`src/rtl/digit_serial_adder.sv`:
```
// rtl/digit_serial_adder.sv - digit-serial a+b+cin adder with sum, carry-out, group propagate and generate
module digit_serial_adder #(
    parameter int n = 16,
    parameter int k = 4
) (
    input  logic         clk,
    input  logic         rst,
    input  logic         start,
    input  logic         cin,
    input  logic [n-1:0] a,
    input  logic [n-1:0] b,
    output logic         busy,
    output logic         done,
    output logic [n-1:0] s,
    output logic         cout,
    output logic         prop,
    output logic         gen
);

    localparam int D  = n / k;
    localparam int CW = (D > 1) ? $clog2(D) : 1;
    localparam logic [CW-1:0] LAST = CW'(D - 1);

    typedef enum logic {IDLE, RUN} state_t;

    state_t        state;
    logic [n-1:0]  a_sh;
    logic [n-1:0]  b_sh;
    logic [n-1:0]  sum_sh;
    logic          c1;
    logic          c0;
    logic          p;
    logic [CW-1:0] cnt;

    logic [k-1:0]  ad;
    logic [k-1:0]  bd;
    logic [k:0]    dsum1;
    logic [k:0]    dsum0;
    logic [n-1:0]  sum_next;
    logic          p_next;

    assign ad     = a_sh[k-1:0];
    assign bd     = b_sh[k-1:0];
    assign dsum1  = {1'b0, ad} + {1'b0, bd} + {{k{1'b0}}, c1};
    assign dsum0  = {1'b0, ad} + {1'b0, bd} + {{k{1'b0}}, c0};
    assign p_next = p & (&(ad ^ bd));
    // New digit enters at the MSB end; the widened shift also covers k == n.
    assign sum_next = n'({dsum1[k-1:0], sum_sh} >> k);

    always_ff @(posedge clk or posedge rst) begin
        if (rst) begin
            state  <= IDLE;
            busy   <= 1'b0;
            done   <= 1'b0;
            a_sh   <= '0;
            b_sh   <= '0;
            sum_sh <= '0;
            c1     <= 1'b0;
            c0     <= 1'b0;
            p      <= 1'b0;
            cnt    <= '0;
            s      <= '0;
            cout   <= 1'b0;
            prop   <= 1'b0;
            gen    <= 1'b0;
        end else begin
            done <= 1'b0;
            case (state)
                IDLE: begin
                    if (start) begin
                        a_sh   <= a;
                        b_sh   <= b;
                        sum_sh <= '0;
                        c1     <= cin;
                        c0     <= 1'b0;
                        p      <= 1'b1;
                        cnt    <= '0;
                        busy   <= 1'b1;
                        state  <= RUN;
                    end
                end
                RUN: begin
                    a_sh   <= a_sh >> k;
                    b_sh   <= b_sh >> k;
                    sum_sh <= sum_next;
                    c1     <= dsum1[k];
                    c0     <= dsum0[k];
                    p      <= p_next;
                    cnt    <= cnt + CW'(1);
                    if (cnt == LAST) begin
                        s     <= sum_next;
                        cout  <= dsum1[k];
                        gen   <= dsum0[k];
                        prop  <= p_next;
                        done  <= 1'b1;
                        busy  <= 1'b0;
                        cnt   <= '0;
                        state <= IDLE;
                    end
                end
            endcase
        end
    end

endmodule

```
`config.mk`:
```
export PLATFORM = ihp-sg13g2
export DESIGN_NAME = digit_serial_adder
export DESIGN_NICKNAME = d
export VERILOG_FILES = /design/src/rtl/digit_serial_adder.sv
export SDC_FILE = /design/constraint.sdc
export NUM_CORES = 1
export LEC_CHECK = 0
export ABC_AREA = 0
export BUFFER_PORTS_ARGS = -buffer_cell sg13g2_buf_2
export CORE_UTILIZATION = 25
export CTS_CLUSTER_DIAMETER = 120
export CTS_CLUSTER_SIZE = 5
export DETAILED_ROUTE_END_ITERATION = 8
export PLACE_DENSITY = 0.49
export REMOVE_ABC_BUFFERS = 1
export SETUP_SLACK_MARGIN = 0.15
export SLEW_MARGIN = 20
export SYNTH_ARGS = -nofsm -noshare
export SYNTH_HDL_FRONTEND = slang
export SYNTH_SLANG_ARGS = --single-unit
```
`constraint.sdc`:
```
create_clock -name clk -period 5.33 [get_ports clk]
set_input_delay 1.066 -clock clk [delete_from_list [all_inputs] [get_ports clk]]
set_output_delay 1.066 -clock clk [all_outputs]
set_load 0.02 [all_outputs]
```
=== After elaboration in Yosys (flattened, before gate mapping) ===
Cells that the tools add are included.

* Register bits after elaboration: 75
* Word-level logic and storage cells: 49

* Add/subtract/negate cells: 4
* Eq/ne operators: 3
* Mux-type cells: 22
* Bitwise gates (word level): 3
* Reductions and logical operators: 3

{| class="wikitable"
|+ Operators with widths
! kind !! count
|-
| case mux 16 bit (2 select lines) || 3
|-
| two-way mux 16 bit || 3
|-
| adder 5 x 1 -> 5 bit || 2
|-
| case mux 1 bit (2 select lines) || 5
|-
| two-way mux 1 bit || 8
|-
| adder 4 x 4 -> 5 bit || 1
|-
| two-way mux 2 bit || 2
|-
| case mux 2 bit (2 select lines) || 1
|-
| AND reduction 2 bit || 2
|-
| AND reduction 4 bit || 1
|-
| bitwise XOR 4 bit || 1
|-
| adder 2 x 1 -> 2 bit, second input constant || 1
|-
| == test 2 bit, second input constant || 1
|-
| != test 2 x 1 -> 1 bit, second input constant || 1
|-
| != test 2 bit, second input constant || 1
|-
| bitwise AND 1 bit || 1
|-
| NOT 1 bit || 1
|}

=== Logic depth before layout (Yosys ltp) ===
Gate-level depths: netlist (run 1).

* Depth after elaboration: 4
* Mapped depth: 7
* Depth with buffers taken out: 5

=== Worst setup path after synthesis (run 1) ===
No wires, ideal clock.

* Path type: input-to-reg
* Start point: input port start
* End point: register b_sh[3]
* Setup time: 0.128 ns
* Arrival: 1.562 ns
* Required time: 5.202 ns
* Path slack: 3.640 ns
* Stages: 5
* Buffers on the path: 2
* Cell sequence: buf_1 buf_1 and2_1 a21oi_1 o21ai_1

* Longest elaborated chain between the ends: 1

{| class="wikitable"
|+ Ends and longest elaborated chain
! item !! RTL line !! RTL
|-
| from (decl) || 8 || <nowiki>input logic start,</nowiki>
|-
| != test 2 bit (no source line) || - ||
|-
| to (signal assigned) || 84 || <nowiki>b_sh <= b_sh >> k;</nowiki>
|-
| to (decl) || 28 || <nowiki>logic [n-1:0] b_sh;</nowiki>
|}

Every way passes these cells.
A chain may end at the register's enable or synchronous reset.

=== Worst setup path in the final report (run 1) ===
Ends and elaborated chain as after synthesis.

==> impl_metrics.csv, run 1 <==
group,metric,value,unit
clocking,postCtsHoldBufs,0,
sta,worst_pin_slew,0.386,ns
job,cap_violations,0,
route,first_pass_iters,4,
yosys,ys_types,26,
placement,placed_area,6700,sq um
route,viasPerCell,5.97,
sta,hold_violations,0,
placement,io_buffers,56,
route,dr_wl_metal4,102,um
pwr,vdd_drop_max,0.00523,V
clocking,cts_tree,"built",
sta,min_period,1.81,ns
final_layout,fin_cells,462,
yosys,yosys_warnings,1,
yosys,synth_area,6050,sq um
pwr,power.density,288,nW/um^2
yosys,ys_ff_latch,71,
yosys,synthTopCellsByCount,"dfrbpq_1 (71), nand2_1 (59), o21ai_1 (53)",
sta,relSlewSlack,84.6,%
sta,max_freq,551,MHz
clocking,cts_resized,0,
global_route,antenna_found_initial,0,
floorplanning,die_w,191,um
global_route,grt_pass1_vias,3014,
floorplanning,dieArea,36300,sq um
final_layout,fin_nets,491,
floorplanning,nWellTaps,0,
setup_path,path_max_fanout,8,
clocking,clk_latency,0.29,ns
route,wl_metal2,5.86,mm
final_layout,layout-drive-gt1-share,16.9,%
clocking,root_buffer,"buf_8",
floorplanning,top_level_ports,57,
sta,rsz0062_at_grt,"false",
clocking,cts_made_buffers,17,
status,violations,"max-fanout violations",
yosys,yosysSeqAreaShare,57.5,%
route,post_drt_wl_per_cell,25.3,um
clocking,clock_path_buffers,2,
yosys,synth_top_area_share,57.5,%
yosys,synth_top_area_cell,"dfrbpq_1",
sta,fin_worst_skew,0.00520,ns
placement,dp_slack,3.20,ns
placement,dp.cells,436,
route,drc,0,
clocking,htree_levels,4,
floorplanning,start_util,25.8,%
worst_hold_path,min_path_type,"flip-flop to flip-flop",
route,drt_iter0_markers,127,
global_route,track_usage,4.57,%
clocking,clkTransAtPathRegs,0.03,ns
yosys,ys.flop_type,"dfrbpq_1",
final_layout,antennaDiodeCount,0,
sta,fanout_violations,1,
route,num_vias,2760,
final_layout,fin_area,7500,sq um
final_layout,area_growth,24.0,%
floorplanning,rows,40,
placement,dp_hpwl,8.91,mm
yosys,synth_most_common_cell,"dfrbpq_1",
yosys,avgSynthCellArea,16.8,sq um
route,dr_wl_metal3,5.70,mm
setup_path,arrival,1.98,ns
yosys,synth_cells,360,
global_route,grt_pass1_wl,18.8,mm
status,outcome,"finished, violations left",
clocking,clock-sinks,71,
placement,gp_congestion,0.507,
sta,fin_ws,3.52,ns
global_route,grt_max_degree,17,
route,ant_nets,0,
route,wirelength,11.7,mm
yosys,synth_area_leaders,"dfrbpq_1 (57%), o21ai_1 (7.9%), nand2_1 (7.1%)",
floorplanning,core,23400,sq um
setup_path,worst_setup_path_end_kind,"flip-flop",
clocking,cts_setup_buffers,0,
sta,finalSetupViolations,0,
global_route,overflow,0,
sta,finalSetupTns,0,ns
setup_path,worstSetupPathType,"input port to flip-flop",
setup_path,start_kind,"input port",
setup_path,worstPathRequired,5.49,ns
floorplanning,die_h,191,um
pwr,power.static_leakage,1030,nW
final_layout,utilization,32.0,%
sta,slew_violations,0,
sta,fin_crit_sh,34.0,%
==> final timing paths <==
check / from / to / slack [ns] / depth (start not counted)
worst min register to register: s[6] / s[6] / 0.28 / 2
worst max-delay path: start / b_sh[3] / 3.52 / 8
max in group asynchronous: rst / cnt[1] / 3.54 / 5
worst max register to register: state / a_sh[10] / 3.96 / 7
worst min-delay path: s[6] / s[6] / 0.28 / 2
min in group asynchronous: rst / a_sh[12] / 1.10 / 2
==> power breakdown <==
part           internal (mW)  total, mW  switching (mW)
clock network          0.453      0.641           0.187
logic                  0.178      0.448           0.270
registers              0.993       1.07          0.0770
==> state kept, by name, indices dropped and copies added (netlist names) <==
name,cells
cnt,2
s,16
cout,1
c1,1
state,1
c0,1
done,1
a_sh,16
b_sh,16
prop,1
sum_sh,12
p,1
busy,1
gen,1
==> stage by stage <==
| step | hold WS [ns] | power [mW] |
|---|---|---|
| after floorplan | 0.263 | 1.36 |
| after global placement | 0.266 | 1.52 |
| after detailed placement | 0.273 | 1.53 |
| after CTS | 0.283 | 2.18 |
| after global routing | 0.297 | 2.28 |
| final | 0.281 | 2.16 |
==> kinds of logic (layout without fill, tap and decap cells) <==
group | after synthesis | in the layout | synth area share, %
AOI/OAI and AO/OA | 94 | 94 | 14.4
buffers and inverters | 40 | 142 | 4.32
DFF | 71 | 71 | 57.5
xor gates and xnor gates | 7 | 7 | 1.68
muxes | 5 | 5 | 1.50
and+or+nand+nor | 143 | 143 | 20.6
==> cells in the final DEF, fill, tap and decap left out <==
cell type	instances
or3_1	1
and3_2	1
dfrbpq_1	71
nand2_1	59
a21oi_1	34
xnor2_1	4
a221oi_1	1
nand2b_1	5
xor2_1	3
nand4_1	2
nor4_2	3
inv_1	26
nor3_1	6
a22oi_1	5
buf_2	56
a21o_1	1
mux2_1	5
or2_1	1
nand3_1	17
nor2_1	10
buf_1	43
o21ai_1	53
buf_16	16
and2_1	27
or4_1	2
and2_2	1
buf_8	1
nor4_1	8
==> metal layers <==
metal	share of wire (%)	GRT usage, %	vias to the layer above
Metal5	0	0	-
Metal4	0.87	0	0
Metal3	49	7.98	27
Metal2	50	10.5	1255
Metal1	-	-	1478
==> worst max-delay path, stage by stage <==
cell,delay (ns)
buf_2,0.09
buf_1,0.14
buf_1,0.13
buf_1,0.13
buf_1,0.18
and2_1,0.13
a21oi_1,0.03
o21ai_1,0.08
==> final cells by class <==
| class | instances | area (sq um) |
|---|---|---|
| fillers | 1575 | 15900 |
| flip-flops and latches | 71 | 3480 |
| multi-input cells | 249 | 2310 |
| repair buffers | 99 | 820 |
| clock buffers | 17 | 749 |
| inverters | 17 | 92.5 |
| clock inverters | 9 | 49.0 |
Note: power is estimated with default switching activity, not from simulation.
==> run 2, diff against run 1 <==
--- a/config.mk
+++ b/config.mk
@@ -5,7 +5,7 @@
 export SDC_FILE = /design/constraint.sdc
 export NUM_CORES = 1
 export LEC_CHECK = 0
-export ABC_AREA = 0
+export ABC_AREA = 1
 export BUFFER_PORTS_ARGS = -buffer_cell sg13g2_buf_2
 export CORE_UTILIZATION = 25
 export CTS_CLUSTER_DIAMETER = 120
==> constraint.sdc (replaced) <==
create_clock -name clk -period 1.7 [get_ports clk]
set_input_delay 0.34 -clock clk [delete_from_list [all_inputs] [get_ports clk]]
set_output_delay 0.34 -clock clk [all_outputs]
set_load 0.02 [all_outputs]
==> impl_metrics.csv, run 2 <==
group,metric,value,unit
status,outcome,"finished, violations left",
status,violations,"max-fanout violations",
final_layout,antennaDiodeCount,0,
clocking,root_buffer,"buf_8",
floorplanning,die_h,186,um
yosys,yosys_warnings,1,
sta,relSlewSlack,86.4,%
yosys,yosysSeqAreaShare,61.3,%
setup_path,regToRegEndpoint,"s[13]",
global_route,antenna_found_initial,0,
global_route,grt_max_degree,17,
sta,hold_violations,0,
clocking,cts_setup_buffers,0,
floorplanning,start_util,25.6,%
sta,fin_crit_sh,68.9,%
global_route,grt_pass1_vias,2726,
placement,gp_congestion,0.491,
clocking,htree_levels,4,
placement,dp_hpwl,8.44,mm
route,drc,0,
worst_hold_path,min_path_type,"input port to flip-flop",
worst_hold_path,hp-start,"a[14]",
job,cap_violations,0,
yosys,ys_ff_latch,71,
yosys,synth_area_leaders,"dfrbpq_1 (61%), nand2_1 (16%), nand3_1 (4.6%)",
yosys,avgSynthCellArea,16.5,sq um
route,first_pass_iters,4,
route,post_drt_wl_per_cell,24.1,um
setup_path,arrival,1.34,ns
yosys,synth_cells,343,
sta,rsz0062_at_grt,"false",
sta,fin_worst_skew,0.00704,ns
final_layout,top_regs,"a_sh (16), b_sh (16), s (16)",
clocking,cts_made_buffers,17,
route,drt_iter0_markers,104,
setup_path,worstSetupPathType,"flip-flop to flip-flop",
worst_hold_path,whs_path_depth,3,
clocking,postCtsHoldBufs,0,
sta,finalSetupViolations,0,
placement,io_buffers,56,
yosys,synthTopCellsByCount,"nand2_1 (125), dfrbpq_1 (71), nand3_1 (29)",
global_route,grt_pass1_wl,17.3,mm
route,num_vias,2436,
yosys,synth_most_common_cell,"nand2_1",
floorplanning,top_level_ports,57,
setup_path,startpoint,"state",
final_layout,utilization,32.4,%
route,wirelength,10.8,mm
route,viasPerCell,5.41,
floorplanning,nWellTaps,0,
global_route,overflow,0,
final_layout,fin_nets,479,
floorplanning,core,22100,sq um
floorplanning,rows,39,
clocking,clkTransAtPathRegs,0.03,ns
pwr,power.static_leakage,976,nW
yosys,synth_top_area_cell,"dfrbpq_1",
clocking,clock_path_buffers,2,
setup_path,worstPathRequired,1.87,ns
yosys,ys_types,21,
final_layout,final_cell_mix,"nand2_1 (125), dfrbpq_1 (71), buf_2 (59), inv_1 (35), buf_1 (35)",
setup_path,worst_setup_path_end_kind,"flip-flop",
setup_path,path_max_fanout,8,
sta,max_freq,854,MHz
setup_path,start_kind,"flip-flop",
placement,placed_area,6370,sq um
yosys,ys.flop_type,"dfrbpq_1",
route,ant_nets,0,
pwr,power,6.78,mW
clocking,clock-sinks,71,
pwr,vdd_drop_max,0.0208,V
sta,worst_pin_slew,0.342,ns
final_layout,fin_area,7170,sq um
setup_path,reg2reg_from,"state",
clocking,cts_resized,0,
sta,min_period,1.17,ns
sta,fanout_violations,1,
yosys,synth_top_area_share,61.3,%
clocking,clk_latency,0.29,ns
pwr,power.density,946,nW/um^2
floorplanning,dieArea,34400,sq um
clocking,cts_tree,"built",
final_layout,final_common_cell,"nand2_1",
sta,slew_violations,0,
final_layout,layout-drive-gt1-share,19.3,%
floorplanning,die_w,186,um
worst_hold_path,hold_path_end,"a_sh[14]",
setup_path,reg2reg_slack,0.53,ns
final_layout,area_growth,26.4,%
global_route,track_usage,4.52,%
yosys,synth_area,5670,sq um
setup_path,worst-r2r-cell-count,6,
## run 2: how the worst max path moves through the flow
stage | endpoint | slack, ns
5_1_grt | b_sh[3] | 0.37
3_3_place_gp | s[13] | 0.51
3_5_place_dp | s[9] | 0.51
6_report | s[13] | 0.53
4_1_cts | s[13] | 0.50
2_1_floorplan | a_sh[0] | -0.09
## run 2: cell type report
| type | count | area (sq um) |
|---|---|---|
| multi-input cells | 230 | 1910 |
| inverters | 27 | 149 |
| repair buffers | 96 | 827 |
| fillers | 1473 | 15000 |
| clock buffers | 17 | 749 |
| clock inverters | 9 | 49.0 |
| flip-flops and latches | 71 | 3480 |
## run 2: logic make-up (layout without fill, tap and decap cells)
family	Yosys count	in the layout	share of synthesized area [%]
AO/OA/AOI/OAI	37	37	6.05
XOR/XNOR	5	5	1.28
buffers and inverters	42	149	4.93
flip-flops	71	71	61.3
multiplexers	4	4	1.28
AND/OR/NAND/NOR	184	184	25.1
## run 2: power by group
group,switching [mW],total [mW],internal [mW]
Combinational,0.823,1.37,0.549
Sequential,0.212,3.40,3.19
Clock,0.584,2.01,1.42
Total,1.62,6.78,5.16
## run 2: per-layer routing
metal   track usage [%]  routed length [um]  vias to the layer above
Metal1                -                   -                     1350
Metal4                0                  64                        0
Metal5                0                   0                        -
Metal3             7.89                5070                       12
Metal2             10.4                5700                     1074
## run 2: per-stage QoR
stage	setup slack [ns]	hold WS (ns)	setup TNS, ns	std cells
6_report	0.529	0.220	0	450
5_1_grt	0.366	0.199	0	450
4_1_cts	0.498	0.201	0	450
3_5_place_dp	0.512	0.281	0	424
3_3_place_gp	0.514	0.279	0	424
2_1_floorplan	-0.0856	0.268	-6.13	328
## run 2: critical path: stages (launching register included)
cell	delay, ns
dfrbpq_1	0.22
nand2_1	0.09
nor2b_1	0.29
buf_1	0.23
buf_1	0.13
nor2_1	0.04
a21oi_1	0.06
==> run 3, diff against run 2 <==
==> constraint.sdc (replaced) <==
create_clock -name clk -period 1.1 [get_ports clk]
set_input_delay 0.22 -clock clk [delete_from_list [all_inputs] [get_ports clk]]
set_output_delay 0.22 -clock clk [all_outputs]
set_load 0.02 [all_outputs]
==> impl_metrics.csv, run 3 (synthesis results as in run 2) <==
group,metric,value,unit
status,outcome,"finished, violations left",
status,violations,"max-fanout violations",
sta,fin_crit_sh,94.8,%
clocking,cts_tree,"built",
clocking,postCtsHoldBufs,0,
clocking,clk_latency,0.29,ns
sta,min_period,1.04,ns
route,wirelength,10.7,mm
final_layout,final_common_cell,"nand2_1",
pwr,power.density,1450,nW/um^2
final_layout,final_cell_mix,"nand2_1 (117), buf_2 (69), dfrbpq_1 (64), inv_1 (35), nand3_1 (29)",
sta,hold_violations,0,
sta,finalSetupViolations,0,
route,first_pass_iters,4,
clocking,htree_levels,4,
final_layout,fin_cells,455,
global_route,overflow,0,
floorplanning,core,22100,sq um
floorplanning,die_w,186,um
route,num_vias,2445,
floorplanning,die_h,186,um
floorplanning,dieArea,34400,sq um
global_route,use_metal3,7.28,%
global_route,metal4_usage,0,%
setup_path,path_max_fanout,3,
sta,rsz0062_at_grt,"true",
setup_path,start_kind,"flip-flop",
global_route,grt_max_degree,17,
final_layout,top_regs,"a_sh (16), b_sh (16), s (16)",
setup_path,arrival,1.21,ns
job,cap_violations,0,
sta,relSlewSlack,90.4,%
global_route,grt-busiest-layer,"Metal2",
sta,slew_violations,0,
placement,gp_congestion,0.493,
clocking,cts_made_buffers,17,
setup_path,worstPathRequired,1.27,ns
route,viasPerCell,5.37,
route,drc,0,
floorplanning,top_level_ports,57,
sta,max_freq,959,MHz
placement,dp.cells,422,
pwr,vdd_drop_max,0.0195,V
sta,whs,0.103,ns
clocking,root_buffer,"buf_8",
global_route,grt_pass1_vias,2686,
global_route,antenna_found_initial,0,
sta,worst_pin_slew,0.240,ns
placement,io_buffers,56,
route,drt_iter0_markers,59,
final_layout,fin_nets,484,
clocking,clock-sinks,71,
worst_hold_path,min_path_type,"input port to flip-flop",
setup_path,worst_setup_path_end_kind,"flip-flop",
placement,dp_hpwl,8.07,mm
clocking,clock_path_buffers,2,
floorplanning,nWellTaps,0,
pwr,power.static_leakage,964,nW
final_layout,layout-drive-gt1-share,25.9,%
global_route,grt_pass1_wl,16.7,mm
route,ant_nets,0,
global_route,metal2_usage,10.4,%
global_route,track_usage,4.35,%
sta,fin_worst_skew,0.00763,ns
floorplanning,rows,39,
setup_path,worstSetupPathType,"flip-flop to flip-flop",
sta,fanout_violations,1,
final_layout,antennaDiodeCount,0,
route,post_drt_wl_per_cell,23.4,um
clocking,clkTransAtPathRegs,0.03,ns
floorplanning,start_util,25.6,%
final_layout,area_growth,29.2,%
==> run 3: cell count changes in the layout (fill, tap and decap cells not counted) <==
cell	delta
buf_1	-10
buf_2	+10
nand2_1	-8
nand2_2	+8
dfrbpq_1	-7
dfrbpq_2	+7
buf_8	+3
buf_4	+2
nor2b_1	-1
nor2b_2	+1
==> run 3: metrics by stage <==
| stage | cell area, sq um | power [mW] | utilization (%) | setup TNS, ns | setup slack, ns |
|---|---|---|---|---|---|
| after detailed placement | 6410 | 7.50 | 29.0 | 0 | 0.0677 |
| after CTS | 7280 | 10.7 | 32.9 | 0 | 0.0959 |
| after global placement | 6410 | 7.47 | 29.0 | 0 | 0.108 |
| after floorplan | 5540 | 6.56 | - | -79.68 | -0.637 |
| final | 7330 | 10.6 | 33.1 | 0 | 0.0576 |
| after global routing | 7330 | 11.2 | 33.1 | -0.0466 | -0.0287 |
==> run 3: layer usage <==
layer	part of all wire, %	wire length, um	vias up
Metal5	0	0	-
Metal4	2.0	217	0
Metal3	45	4830	16
Metal2	53	5620	1067
Metal1	-	-	1362
==> run 3: cell type report <==
class / count / area (sq um)
Clock buffer: 17 / 749
Clock inverter: 9 / 49.0
Fill cell: 1485 / 14800
Inverter: 27 / 149
Multi-Input combinational cell: 230 / 1950
Sequential cell: 71 / 3490
Timing Repair Buffer: 101 / 945
==> run 3: report_power, final <==
part / internal (mW) / switching [mW] / total, mW
combinational: 0.955 / 1.30 / 2.26
sequential: 4.95 / 0.324 / 5.27
clock: 2.20 / 0.888 / 3.08
total: 8.10 / 2.52 / 10.6
==> run 3: worst paths after layout <==
kind	from	endpoint	slack (ns)	depth (start not counted)
max in group asynchronous	rst	s[11]	0.51	3
worst max-delay path	a_sh[2]	prop	0.06	8
worst max register to register	a_sh[2]	prop	0.06	8
worst min register to register	a_sh[12]	a_sh[12]	0.29	2
min in group asynchronous	rst	state	0.29	2
worst min-delay path	a[15]	a_sh[15]	0.10	3
==> run 3: timing repair <==
action / CTS / global route
resized for setup: 14 / 10
setup endpoints to repair: 18 / 33
setup buffers: 5 / 2
endpoints found under the hold margin: 0 / 0
pin swaps: 8 / 5
==> run 3: critical path: stages (launching register included) <==
cell and delay [ns]:
dfrbpq_2 0.19, xor2_1 0.16, buf_1 0.10, buf_1 0.06
buf_1 0.06, buf_1 0.06, nand4_1 0.13, buf_1 0.10
a21oi_1 0.06
